File: config.mk
export PLATFORM = asap7
export DESIGN_NAME = ps2_cmd_decoder
export DESIGN_NICKNAME = d
export VERILOG_FILES = /design/src/rtl/ps2_cmd_decoder.sv
export SDC_FILE = /design/constraint.sdc
export NUM_CORES = 1
export LEC_CHECK = 0
export BUFFER_PORTS_ARGS = -buffer_cell BUFx2_ASAP7_75t_R
export CAP_MARGIN = 20
export CELL_PAD_IN_SITES_DETAIL_PLACEMENT = 1
export CELL_PAD_IN_SITES_GLOBAL_PLACEMENT = 1
export CORE_MARGIN = 0.5
export CORE_UTILIZATION = 53
export CORNER = BC
export CTS_CLUSTER_SIZE = 12
export DETAILED_ROUTE_END_ITERATION = 12
export HOLD_SLACK_MARGIN = 10.0
export PLACE_DENSITY_LB_ADDON = 0.05
export SLEW_MARGIN = 30
export SYNTH_ARGS = -nofsm -noshare
export SYNTH_HDL_FRONTEND = slang
export SYNTH_SLANG_ARGS = --single-unit
File: constraint.sdc
# times in ps, capacitances in fF
create_clock -name clk -period 485 [get_ports clk]
set_input_delay 0 -clock clk [delete_from_list [all_inputs] [get_ports clk]]
set_output_delay 0 -clock clk [all_outputs]
set_load 2 [all_outputs]
File: src/rtl/ps2_cmd_decoder.sv
`default_nettype none
// +----------------------------------------------------------------------------+
// | ps2_cmd_decoder: PS/2 scan code -> 4-bit command, synchronized, filtered,  |
// | buffered in a FIFO. Optional macro HEX_LETTERS_EN adds A-F letter keys.    |
// | Revision: 1.0                                                              |
// +----------------------------------------------------------------------------+
module ps2_cmd_decoder #(
   parameter int FIFO_DEPTH = 4
) (
   input  logic       clk,
   input  logic       rst,
   input  logic [7:0] scan_code,
   input  logic       frame_done,
   output logic [3:0] cmd,
   output logic       cmd_valid,
   input  logic       cmd_ready,
   output logic [3:0] mode,
   output logic       err_unknown,
   output logic       overflow
);

   localparam int             AW       = $clog2(FIFO_DEPTH);
   localparam logic [AW:0]    FULL_CNT = (AW+1)'(FIFO_DEPTH);

   logic             s1, s2, s3;
   logic             evt, code_new;
   logic [7:0]       code_q, last_code;
   logic             new_q;
   logic             hit;
   logic [3:0]       dec_cmd;
   logic [3:0]       mem [FIFO_DEPTH];
   logic [AW-1:0]    wr_ptr, rd_ptr;
   logic [AW:0]      count;
   logic             full, pop, wr_req, wr_en;

   assign evt      = s2 & ~s3;
   // scan_code is stable around frame_done, so it is sampled without synchronizing
   assign code_new = (scan_code != 8'hFF) && (scan_code != last_code);

   always_ff @(posedge clk or posedge rst) begin
      if (rst) begin
         s1        <= 1'b0;
         s2        <= 1'b0;
         s3        <= 1'b0;
         new_q     <= 1'b0;
         code_q    <= 8'hFF;
         last_code <= 8'hFF;
      end else begin
         s1    <= frame_done;
         s2    <= s1;
         s3    <= s2;
         new_q <= evt & code_new;
         if (evt)
            code_q <= scan_code;
         if (evt && code_new)
            last_code <= scan_code;
      end
   end

   always_comb begin
      hit     = 1'b1;
      dec_cmd = 4'd0;
      case (code_q)
         8'h45: dec_cmd = 4'd0;
         8'h16: dec_cmd = 4'd1;
         8'h1E: dec_cmd = 4'd2;
         8'h26: dec_cmd = 4'd3;
         8'h25: dec_cmd = 4'd4;
         8'h2E: dec_cmd = 4'd5;
         8'h36: dec_cmd = 4'd6;
         8'h3D: dec_cmd = 4'd7;
         8'h3E: dec_cmd = 4'd8;
         8'h46: dec_cmd = 4'd9;
`ifdef HEX_LETTERS_EN
         8'h1C: dec_cmd = 4'd10;
         8'h32: dec_cmd = 4'd11;
         8'h21: dec_cmd = 4'd12;
         8'h23: dec_cmd = 4'd13;
         8'h24: dec_cmd = 4'd14;
         8'h2B: dec_cmd = 4'd15;
`endif
         default: hit = 1'b0;
      endcase
   end

   assign full      = (count == FULL_CNT);
   assign cmd_valid = (count != '0);
   assign cmd       = mem[rd_ptr];
   assign pop       = cmd_valid & cmd_ready;
   assign wr_req    = new_q & hit;
   // a pop on the same edge frees the slot, so a full FIFO still accepts
   assign wr_en     = wr_req & (~full | pop);

   always_ff @(posedge clk or posedge rst) begin
      if (rst) begin
         for (int i = 0; i < FIFO_DEPTH; i++)
            mem[i] <= 4'd0;
         wr_ptr      <= '0;
         rd_ptr      <= '0;
         count       <= '0;
         mode        <= 4'd0;
         err_unknown <= 1'b0;
         overflow    <= 1'b0;
      end else begin
         err_unknown <= new_q & ~hit;
         if (wr_req && full && !pop)
            overflow <= 1'b1;
         if (wr_en) begin
            mem[wr_ptr] <= dec_cmd;
            wr_ptr      <= wr_ptr + 1'b1;
         end
         if (pop) begin
            rd_ptr <= rd_ptr + 1'b1;
            mode   <= cmd;
         end
         case ({wr_en, pop})
            2'b10:   count <= count + 1'b1;
            2'b01:   count <= count - 1'b1;
            default: count <= count;
         endcase
      end
   end

endmodule
`default_nettype wire

# After elaboration in Yosys (flattened, before gate mapping)
# Cells that the tools add are included.
[totals]
ff_bits = 49
out_inout_bits = 11
wordCells = 68
[op_classes]
addsub = 4
magnitude_cmp = 3
n_eq_ne = 15
muxes = 9
bitwise = 12
n_reduce_logical = 9
[ops]
columns = ["operator", "n"]
rows = [
  ["$eq 8x6->1 const B", 6],
  ["$pmux 4 s9", 1],
  ["$bwmux 16", 1],
  ["$eq 8x5->1 const B", 2],
  ["$eq 8x7->1 const B", 2],
  ["$mux 4", 3],
  ["$reduce_or 10->1", 1],
  ["$bmux 4 s2", 1],
  ["$demux 4 s2", 1],
  ["$ne 8x8->1", 1],
  ["$ne 8x8->1 const B", 1],
  ["$and 1x1->1", 6],
  ["$ge 3x3->1 const B", 2],
  ["$not 2->3", 2],
  ["$pmux 3 s2", 1],
  ["$logic_and 1x1->1", 5],
  ["$add 2x1->2 const B", 2],
  ["$add 3x1->3 const B", 1],
  ["$eq 3x3->1 const B", 1],
  ["$lt 3x1->1 const B", 1],
  ["$not 1->1", 3],
  ["$reduce_bool 3->1", 1],
  ["$sub 3x1->3 const B", 1],
  ["$eq 2x1->1 const B", 1],
  ["other kinds (5)", 5],
]

# Logic depth before layout (Yosys ltp)
# Gate-level depths: netlist (run 1).
[logic_depth]
ltp_word = 7
ltp_mapped = 8
ltp_nobuf = 6

# Worst setup path after synthesis (run 1)
# Ideal clock, no wire load.
[synth_path]
path_type = "reg-to-reg"
from = "register code_q[5]"
to = "register count[2]"
setup_ps = 14.8
arrival_time_ps = 206.0
required_time_ps = 470.2
slack_ps = 264.2
path_stages_with_launch = 8
path_buffers = 1
path_cell_list = "DFFASRHQNx1 INVx2 AND3x4 OA21x2 AOI211x1 BUFx6f OAI22x1 AND3x2"
[synth_via]
elab_chain_cells = 7
word_cells_on_any_way = 18
classes_between = "eq/ne: 12; mux: 2; bitwise: 2; reduce/logical: 2"
[synth_rtl]
columns = ["item", "line_no", "source"]
rows = [
  ["start: declaration", "27", "logic [7:0] code_q, last_code;"],
  ["start signal: assignment", "54", "code_q <= scan_code;"],
  ["$eq 8x7->1 (tied with other cells)", "63", "case (code_q)"],
  ["$reduce_or 10->1 (no line) *", "-", ""],
  ["$mux 1 *", "63", ""],
  ["$and 1x1->1 *", "90", "assign wr_req = new_q & hit;"],
  ["$and 1x1->1 *", "92", "assign wr_en = wr_req & (~full | pop);"],
  ["$eq 2x1->1 / $eq 2x2->1 (equally long branches)", "116", "case ({wr_en, pop})"],
  ["$pmux 3 s2 / $reduce_bool 2->1 (equally long branches)", "-", ""],
  ["end signal: assignment", "117", "2'b10: count <= count + 1'b1;"],
  ["end signal: assignment", "118", "2'b01: count <= count - 1'b1;"],
  ["end signal: assignment", "119", "default: count <= count;"],
  ["end: declaration", "33", "logic [AW:0] count;"],
]
# Every way passes the cells marked *; elsewhere a longest branch is shown, timed or not.
# A chain may end at the register's enable or synchronous reset.

# Final worst setup path (run 1)
[layout_path]
from = "register code_q[5]"
to = "register wr_ptr[1]"
[layout_via]
elab_chain_cells = 5
word_cells_on_any_way = 14
classes_between = "eq/ne: 10; mux: 1; bitwise: 2; reduce/logical: 1"
[layout_rtl]
columns = ["item", "line_no", "source"]
rows = [
  ["$eq 8x7->1 (tied with other cells)", "63", ""],
  ["$reduce_or 10->1 (no line) *", "-", ""],
  ["$mux 1 *", "63", ""],
  ["$and 1x1->1 *", "90", ""],
  ["$and 1x1->1 *", "92", ""],
  ["end signal: assignment", "110", "wr_ptr <= wr_ptr + 1'b1;"],
  ["end: declaration", "32", "logic [AW-1:0] wr_ptr, rd_ptr;"],
]
# Marks and branches as above.

==> results by group, run 1 <==
Global route
  – Gr usage total: 0.1204
  – First-pass GRT wire length: 1441 um
  – Total gr overflow: 0
  – Largest net degree at the start of global routing: 50
  – Vias in the first global route: 2,832

Floorplan
  – Die width: 9.756 um
  – Die H: 9.756 um
  – Die area: 95.18 um2
  – Starting density of the core: 0.5409
  – Rows: 32
  – Io pins: 23
  – Core area: 75.12 um2

Clocking
  – H-tree depth: 2
  – Root buffer cell: BUFx2
  – Clock slew at reported path FFs: 35 ps
  – Post-cts resize count: 0
  – Post CTS Setup Buffer Count: 0
  – TritonCTS clock tree: done
  – Clock buffer depth: 2
  – Worst-Skew Late Latency: 43 ps
  – CTS Buf Count: 5
  – Hold-fix buffers, CTS: 45
  – Total clock sinks: 49

Drt
  – Drt first pass iters: 2
  – Routed WL: 910 um
  – Final ANT Viol Nets: 0
  – # DRC: 0
  – Drt via density: 6.811
  – Via count: 3,099
  – 1st-iter DRT viols: 75
  – WL/cell: 2.000 um

Setup path
  – CP max stage delay: 80 ps
  – Crit Path Category: register to register
  – Startpoint Class: register
  – Crit. End Element: register
  – Peak fanout along the critical path: 18
  – Slowest stage cell, crit path: AOI211x1
  – Critical path cell sequence: INVx2, AND3x4, OA21x2, AOI211x1, OR4x1, XNOR2x1
  – Worst Path Arrival: 310 ps
  – Req. time, crit path: 516 ps

STA
  – Max-Slew Margin vs Limit: 0.4693
  – Unrepaired setup endpoints after global routing: no
  – Crit path setup slack, layout: 206.7 ps
  – Crit path time final: 278.3 ps
  – Clock Skew: 5.100 ps
  – Final setup viols: 0
  – Max-slew violations: 0
  – Final period util: 0.5738
  – Slew @ Worst Pin: 169.8 ps
  – Hold Vio Cnt, Final: 0
  – Fmax: 3594 MHz
  – Post-route setup TNS: 0 ps

Layout
  – Filler cells: 593
  – Nets: 402
  – Layout area overhead: 20.99%
  – Number of antenna diodes: 0
  – Most frequent cells in the layout: BUFx2 (73), DFFASRHQNx1 (49), TIEHIx1 (49)
  – Share of cells above drive strength 1: 0.3478
  – Commonest non-fill, non-tap cell in the layout: BUFx2

Power
  – PwrDens: 10,810 mW/mm2
  – NetSw: 0.0001986 W
  – Comb power frac: 0.403
  – Worst VDD drop: 0.002520 V
  – Net Sw Frac: 0.3738
  – P_int: 0.0003327 W
  – Flop pwr share: 0.451
  – Leak: 25.01 nW
  – Clock share of power: 0.146

Placement
  – Post-DP HPWL: 534.3 um
  – I/O Buffers: 22
  – GP Congestion: 0.5291
  – Place WS: 215.2 ps

Run
  – Max cap viols: 0

Synth
  – Avg Cell Area, Syn: 0.1456 um2
  – Synthesized cell area: 40.63 um2
  – Ys Warns: 1
  – Part of the Yosys area used for sequential elements: 0.4571
  – Top_reg_cell synth: DFFASRHQNx1
  – Synth cell types: 37
  – Yosys reg bits: 49
  – Asr flop ratio synth: 1.000
  – Mapped Cells: 279

Run status
  – Outcome: completed

Min path
  – Type of the most critical hold path: input port to register
[registers in the layout, summed over array words and instances, names as in the netlist]
register / flops
code_q: 8
count: 3
err_unknown: 1
last_code: 8
mem: 16
mode: 4
new_q: 1
overflow: 1
rd_ptr: 2
s1: 1
s2: 1
s3: 1
wr_ptr: 2
[routing by layer]
layer | vias up | part of all wire | GRT usage | wire, um
M6 | 0 | 0 | 0 | 0
M5 | 0 | 0.012 | 0.02286 | 11
M2 | 1786 | 0.35 | 0.2610 | 323
M4 | 13 | 0.064 | 0.01901 | 58
M1 | 1134 | - | - | -
M7 | - | 0 | 0 | 0
M3 | 166 | 0.57 | 0.2763 | 515
[cell families (layout without fill, tap and decap cells)]
| kind of cell | Yosys count | in the layout | synth area share |
|---|---|---|---|
| compound gates | 83 | 83 | 0.2210 |
| xor+xnor | 13 | 13 | 0.05203 |
| buf+inv | 47 | 111 | 0.06638 |
| flops | 49 | 49 | 0.4571 |
| other cells | 1 | 49 | 0.001076 |
| simple gates | 86 | 86 | 0.2024 |
[cell usage after synthesis, types with 9 or more instances]
master	n	area share
XOR2x2	9	0.036
OA21x2	27	0.068
BUFx2	9	0.016
AO21x1	25	0.054
AND4x1	10	0.025
OR3x1	10	0.022
AOI21x1	15	0.043
AND3x1	14	0.030
NOR2x1	9	0.019
INVx1	32	0.034
DFFASRHQNx1	49	0.46
NAND2x1	20	0.043
[path summary, 6_finish.rpt]
path,start,to,slack [ps],cells past startpoint
setup / recovery,code_q[5],wr_ptr[1],207,6
hold / removal,scan_code[6],code_q[6],12,5
setup reg to reg,code_q[5],wr_ptr[1],207,6
hold reg to reg,s1,s2,32,1
max in group asynchronous,rst,code_q[7],399,6
min in group asynchronous,rst,count[2],18,6
[area by class of cell]
class / count / area [um2] / area share
Sequential cell: 49 / 18.57 / 0.3778
Inverter: 34 / 1.516 / 0.03084
Multi-Input combinational cell: 182 / 19.32 / 0.3929
Timing Repair Buffer: 69 / 5.045 / 0.1026
Clock buffer: 6 / 0.5395 / 0.01097
Clock inverter: 2 / 0.1604 / 0.003262
Tap cell: 64 / 1.866 / 0.03796
Tie cell: 49 / 2.143 / 0.04359
[critical path, delay by kind of cell (launching register included)]
kind | cells | cell delay, ps
simple gates | 2 | 73
xor+xnor | 1 | 10
compound gates | 2 | 101
flops | 1 | 66
buf+inv | 1 | 14
[power by group through the flow]
stage / sequential, W / clock [W] / combinational, W
global route: 0.000243 / 0.0000814 / 0.000223
global placement: 0.000243 / 0 / 0.000199
finish: 0.000240 / 0.0000776 / 0.000214
detailed placement: 0.000243 / 0 / 0.000202
floorplan: 0.000223 / 0 / 0.000188
CTS: 0.000239 / 0.0000779 / 0.000212
[metrics by stage]
| stage | area (um2) | hold WS (ps) | std cells | power [W] | utilization |
|---|---|---|---|---|---|
| 2_1_floorplan | 42.73 | -9.972 | 327 | 0.0004105 | - |
| 3_3_place_gp | 45.11 | 1.004 | 401 | 0.0004411 | 0.6005 |
| 3_5_place_dp | 45.11 | 1.175 | 401 | 0.0004454 | 0.6005 |
| 4_1_cts | 49.09 | 10.16 | 454 | 0.0005290 | 0.6535 |
| 5_1_grt | 49.16 | 11.30 | 455 | 0.0005466 | 0.6545 |
| 6_report | 49.16 | 11.58 | 455 | 0.0005313 | 0.6545 |
Note: power is estimated with default switching activity, not from simulation.
==> inputs of run 2 (changes only) <==
--- a/config.mk
+++ b/config.mk
@@ -10,7 +10,7 @@
 export CELL_PAD_IN_SITES_DETAIL_PLACEMENT = 1
 export CELL_PAD_IN_SITES_GLOBAL_PLACEMENT = 1
 export CORE_MARGIN = 0.5
-export CORE_UTILIZATION = 53
+export CORE_UTILIZATION = 49
 export CORNER = BC
 export CTS_CLUSTER_SIZE = 12
 export DETAILED_ROUTE_END_ITERATION = 12
==> constraint.sdc (replaced) <==
# times in ps, capacitances in fF
create_clock -name clk -period 280 [get_ports clk]
set_input_delay 0 -clock clk [delete_from_list [all_inputs] [get_ports clk]]
set_output_delay 0 -clock clk [all_outputs]
set_load 2 [all_outputs]
==> results by group, run 2 (same netlist as run 1, synthesis figures left out) <==
Clocking
  – Clock slew at reported path FFs: 35 ps (about the same)
  – TritonCTS clock tree: done
  – Clock buffer depth: 2 (unchanged)
  – Worst-Skew Late Latency: 43 ps (about the same)
  – Total clock sinks: 49 (unchanged)
  – Hold-fix buffers, CTS: 42 (-6.7%)
  – CTS Buf Count: 5 (unchanged)
  – H-tree depth: 2 (unchanged)
  – Post-cts resize count: 0 (unchanged)
  – Post CTS Setup Buffer Count: 0 (unchanged)
  – Root buffer cell: BUFx2

STA
  – Final period util: 0.8716 (+0.2979)
  – Final setup viols: 0 (unchanged)
  – Max-Slew Margin vs Limit: 0.4914 (+0.02216)
  – Slew @ Worst Pin: 162.7 ps (-7.092 ps)
  – Unrepaired setup endpoints after global routing: no
  – Crit path time final: 244.1 ps (-34.22 ps)
  – Hold Vio Cnt, Final: 0 (unchanged)
  – Max-slew violations: 0 (unchanged)
  – Fmax: 4097 MHz (+14%)
  – Clock Skew: 5.845 ps (+0.7453 ps)
  – Post-route setup TNS: 0 ps (unchanged)

Drt
  – Drt first pass iters: 3 (+1)
  – DR WL M4: 44 um (-24%)
  – Final ANT Viol Nets: 0 (unchanged)
  – M2 Wirelength: 309 um (-4.3%)
  – WL/cell: 1.903 um (-4.8%)
  – Via count: 2,987 (-3.6%)
  – Routed WL: 866 um (-4.8%)
  – # DRC: 0 (unchanged)
  – Drt via density: 6.565 (-3.6%)
  – Wire length on M3: 496 um (-3.7%)
  – 1st-iter DRT viols: 21 (-72%)

Setup path
  – Startpoint Class: register
  – Peak fanout along the critical path: 17 (-1)
  – Worst Path Arrival: 278 ps (-32 ps)
  – Crit. End Element: register
  – Family with the most delay on the worst path: simple AND/OR/NAND/NOR gates
  – Critical path buffers and inverters: 1 (unchanged)
  – Critical path cell sequence: XOR2x2, AND4x1, AND5x1, OR3x1, OA21x2, BUFx2
  – CP max stage delay: 55 ps (-24 ps)
  – Crit Path Category: register to register
  – Reg-to-reg setup timing slack: 36 ps (-171 ps)
  – Req. time, crit path: 314 ps (-203 ps)
  – Slowest stage cell, crit path: OR3x1

Run
  – Max cap viols: 0 (unchanged)

Placement
  – I/O Buffers: 22 (unchanged)
  – Area after DPL: 45.34 um2 (+0.52%)
  – GP Congestion: 0.5485 (+3.7%)
  – Post-DP HPWL: 561 um (+5.0%)

Floorplan
  – Die width: 10.11 um (+3.6%)
  – Die H: 10.11 um (+3.6%)
  – Starting density of the core: 0.5057 (-0.03524)
  – Die area: 102.1 um2 (+7.3%)
  – Core area: 80.35 um2 (+7.0%)
  – Io pins: 23 (unchanged)
  – Rows: 33 (+3.1%)

Power
  – Leak: 25.02 nW (about the same)
  – PwrDens: 18,590 mW/mm2 (+72%)
  – Worst VDD drop: 0.004907 V (+95%)

Layout
  – Util after Layout: 0.6110 (-0.04354)
  – Most frequent cells in the layout: BUFx2 (70), DFFASRHQNx1 (49), TIEHIx1 (49)
  – Biggest register: mem
  – Largest register FFs: 16 (unchanged)
  – Nets: 400 (-0.50%)
  – Number of antenna diodes: 0 (unchanged)
  – Layout area overhead: 20.81%
  – Largest registers: mem x16, code_q x8, last_code x8
  – Commonest non-fill, non-tap cell in the layout: BUFx2
  – Share of cells above drive strength 1: 0.3445 (-0.003353)
  – Fin area: 49.09 um2 (-0.15%)

Global route
  – Gr usage total: 0.1101 (-0.01034)
  – Largest net degree at the start of global routing: 24 (-52%)
  – Total gr overflow: 0 (unchanged)
  – Vias in the first global route: 2,882 (+1.8%)
  – First-pass GRT wire length: 1406 um (-2.4%)

Run status
  – Outcome: completed

Min path
  – Type of the most critical hold path: input port to register
## run 2: where the power goes
group          internal, W  leakage (nW)  switching (W)  total, W
Combinational     0.000201          18.5       0.000167  0.000368
Clock            0.0000471         0.462      0.0000846  0.000132
Sequential        0.000330          6.03      0.0000830  0.000413
## run 2: routing by layer
layer,part of all wire,vias to the layer above,global-route usage
M6,0,0,0
M4,0.051,21,0.01705
M2,0.36,1699,0.2324
M7,0,-,0
M1,-,1130,-
M5,0.018,0,0.02278
M3,0.57,137,0.2572
## run 2: layout make-up
type / count / area [um2]
clock inverters: 1 / 0.07290
repair buffers: 67 / 4.928
well taps: 66 / 1.925
fillers: 616 / 31.26
tie cells: 49 / 2.143
clock buffers: 7 / 0.6124
flip-flops and latches: 49 / 18.57
multi-input cells: 182 / 19.32
inverters: 34 / 1.516
## run 2: final timing paths
kind,end,startpoint,cells past startpoint
worst max-delay path,last_code[1],last_code[1],6
worst min-delay path,mode[3],cmd_ready,4
worst max register to register,last_code[1],last_code[1],6
worst min register to register,s2,s1,1
max in group asynchronous,mem[0],rst,5
min in group asynchronous,s3,rst,4
## run 2: per-stage QoR
stage | std cells | hold WS [ps] | power [W] | setup slack (ps)
5_1_grt | 455 | 10.70 | 0.0009439 | 32.97
2_1_floorplan | 327 | -9.972 | 0.0007111 | 59.24
3_3_place_gp | 405 | 1.023 | 0.0007655 | 56.83
4_1_cts | 455 | 10.03 | 0.0009132 | 47.82
3_5_place_dp | 405 | 1.193 | 0.0007707 | 53.70
6_report | 455 | 11.01 | 0.0009125 | 35.94
## run 2: worst register-to-register path, delay by kind of cell (launching register included)
family	cells	stage delay, ps
compound gates	1	31
buf+inv	1	14
flops	1	54
xor+xnor	1	30
simple gates	3	106
==> inputs of run 3 (changes only) <==
--- a/config.mk
+++ b/config.mk
@@ -9,7 +9,7 @@
 export CAP_MARGIN = 20
 export CELL_PAD_IN_SITES_DETAIL_PLACEMENT = 1
 export CELL_PAD_IN_SITES_GLOBAL_PLACEMENT = 1
-export CORE_MARGIN = 0.5
+export CORE_MARGIN = 2
 export CORE_UTILIZATION = 49
 export CORNER = BC
 export CTS_CLUSTER_SIZE = 12
==> results by group, run 3 (same netlist as run 1, synthesis figures left out) <==
STA
  – Slew @ Worst Pin: 135.9 ps (-26.80 ps)
  – Crit path time final: 240.3 ps (-3.773 ps)
  – Final setup viols: 0 (unchanged)
  – Hold Vio Cnt, Final: 0 (unchanged)
  – Final period util: 0.8582 (-0.01348)
  – Unrepaired setup endpoints after global routing: no
  – Max-slew violations: 0 (unchanged)
  – Post-route setup TNS: 0 ps (unchanged)
  – Clock Skew: 5.833 ps (-0.01176 ps)
  – Worst hold slack: 7.799 ps (-3.214 ps)
  – Fmax: 4162 MHz (+1.6%)
  – Max-Slew Margin vs Limit: 0.5752 (+0.08375)

Power
  – Leak: 25.42 nW (+1.6%)
  – Worst VDD drop: 0.005122 V (+4.4%)
  – Flop pwr share: 0.435 (-0.018)
  – Net Sw Frac: 0.3548 (-0.01205)
  – P_int: 0.0006121 W (+6.0%)
  – PwrDens: 19,170 mW/mm2 (+3.1%)
  – NetSw: 0.0003366 W (+0.56%)
  – Clock share of power: 0.175 (+0.031)
  – Comb power frac: 0.391 (-0.012)

Setup path
  – Crit Path Category: register to register
  – Startpoint Class: register
  – FF-to-FF path depth: 6 (unchanged)
  – R2R Path End: last_code[7]
  – Req. time, crit path: 314 ps (about the same)
  – Crit. End Element: register
  – CP endpoint: last_code[7]
  – Worst r2r src: last_code[1]
  – Setup crit start: last_code[1]
  – Reg-to-reg setup timing slack: 40 ps (+4 ps)
  – Worst Path Arrival: 274 ps (-3 ps)
  – Peak fanout along the critical path: 17 (unchanged)

Placement
  – I/O Buffers: 22 (unchanged)
  – Placed Instances: 405 (unchanged)
  – GP Congestion: 0.5651 (+3.0%)
  – Area after DPL: 45.34 um2 (unchanged)
  – Post-DP HPWL: 571.3 um (+1.8%)

Layout
  – Nets: 402 (+0.50%)
  – Util after Layout: 0.6160 (+0.005081)
  – Layout area overhead: 21.82%
  – Commonest non-fill, non-tap cell in the layout: BUFx2
  – Fin cells: 457 (+0.44%)
  – Largest register FFs: 16 (unchanged)
  – Largest registers: mem x16, code_q x8, last_code x8
  – Share of cells above drive strength 1: 0.3478 (+0.003353)
  – Most frequent cells in the layout: BUFx2 (71), DFFASRHQNx1 (49), TIEHIx1 (49)
  – Biggest register: mem
  – Filler cells: 607 (-1.5%)
  – Fin area: 49.50 um2 (+0.83%)
  – Number of antenna diodes: 0 (unchanged)

Clocking
  – TritonCTS clock tree: done
  – Clock buffer depth: 2 (unchanged)
  – Clock slew at reported path FFs: 34 ps (about the same)
  – Root buffer cell: BUFx2
  – Worst-Skew Late Latency: 43 ps (about the same)
  – CTS Buf Count: 5 (unchanged)
  – Post-cts resize count: 0 (unchanged)
  – H-tree depth: 2 (unchanged)
  – Total clock sinks: 49 (unchanged)

Drt
  – Drt first pass iters: 2 (-1)
  – Drt via density: 6.630 (+1.0%)
  – 1st-iter DRT viols: 109 (+420%)
  – # DRC: 0 (unchanged)
  – Routed WL: 907 um (+4.7%)
  – Via count: 3,030 (+1.4%)
  – WL/cell: 1.985 um (+4.3%)
  – Final ANT Viol Nets: 0 (unchanged)

Floorplan
  – Die H: 13.11 um (+30%)
  – Io pins: 23 (unchanged)
  – Core area: 80.35 um2 (unchanged)
  – Die area: 171.8 um2 (+68%)
  – Die width: 13.11 um (+30%)
  – Rows: 33 (unchanged)
  – Starting density of the core: 0.5057 (unchanged)

Min path
  – Type of the most critical hold path: input port to async pin

Global route
  – Gr usage total: 0.06630 (-0.04379)
  – Largest net degree at the start of global routing: 50 (+110%)
  – First-pass GRT wire length: 1462 um (+4.0%)
  – Vias in the first global route: 2,939 (+2.0%)
  – Total gr overflow: 0 (unchanged)

Run status
  – Outcome: completed

Run
  – Max cap viols: 0 (unchanged)
run 3: cell types whose count changed in the layout (fill, tap and decap cells not counted):
cell | previous run | this run
BUFx2 | 70 | 71
BUFx8 | 1 | 2
INVx3 | 1 | 0
BUFx12 | 0 | 1
run 3: routing by layer:
layer / wire length (um) / vias to the layer above / global-route usage / part of all wire
M7: 0 / - / 0 / 0
M6: 0 / 0 / 0 / 0
M5: 23 / 0 / 0.01450 / 0.025
M4: 71 / 29 / 0.02287 / 0.078
M3: 489 / 159 / 0.1493 / 0.54
M2: 323 / 1709 / 0.1332 / 0.36
M1: - / 1133 / - / -
run 3: worst max-delay path, cell delays in order (launching register included):
cell	delay (ps)
DFFASRHQNx1	53
XOR2x2	29
AND4x1	22
AND5x1	27
OR3x1	54
OA21x2	29
BUFx2	13
run 3: power groups by stage:
| stage | combinational (W) | sequential, W | clock, W |
|---|---|---|---|
| 6_report | 0.000371 | 0.000412 | 0.000166 |
| 5_1_grt | 0.000390 | 0.000418 | 0.000174 |
| 4_1_cts | 0.000371 | 0.000412 | 0.000166 |
| 3_5_place_dp | 0.000353 | 0.000420 | 0 |
| 3_3_place_gp | 0.000350 | 0.000419 | 0 |
| 2_1_floorplan | 0.000325 | 0.000386 | 0 |
run 3: worst min-delay path by stage:
stage                 startpoint   endpoint  slack (ps)  cells past startpoint
finish                       rst      new_q           8                      5
global route        scan_code[2]  code_q[2]          11                      5
CTS                 scan_code[7]  code_q[7]          10                      5
detailed placement    frame_done         s1           1                      1
global placement      frame_done         s1           1                      1
floorplan             frame_done         s1         -10                      0
run 3: cell type report:
type	count	area, um2	area share
clock buffers	8	0.9477	0.01915
inverters	34	1.516	0.03063
multi-input cells	182	19.32	0.3903
flip-flops and latches	49	18.57	0.3753
well taps	66	1.925	0.03888
tie cells	49	2.143	0.04330
repair buffers	69	5.074	0.1025
run 3: repair_timing:
action,CTS,global route
hold endpoints to repair,72,1
hold buffers,43,1
setup buffers,0,0
run 3: through the flow:
step	worst slack (ps)	total power, W
2_1_floorplan	59.24	0.0007111
3_3_place_gp	57.17	0.0007689
3_5_place_dp	54.10	0.0007735
4_1_cts	47.29	0.0009490
5_1_grt	35.74	0.0009824
6_report	39.72	0.0009488
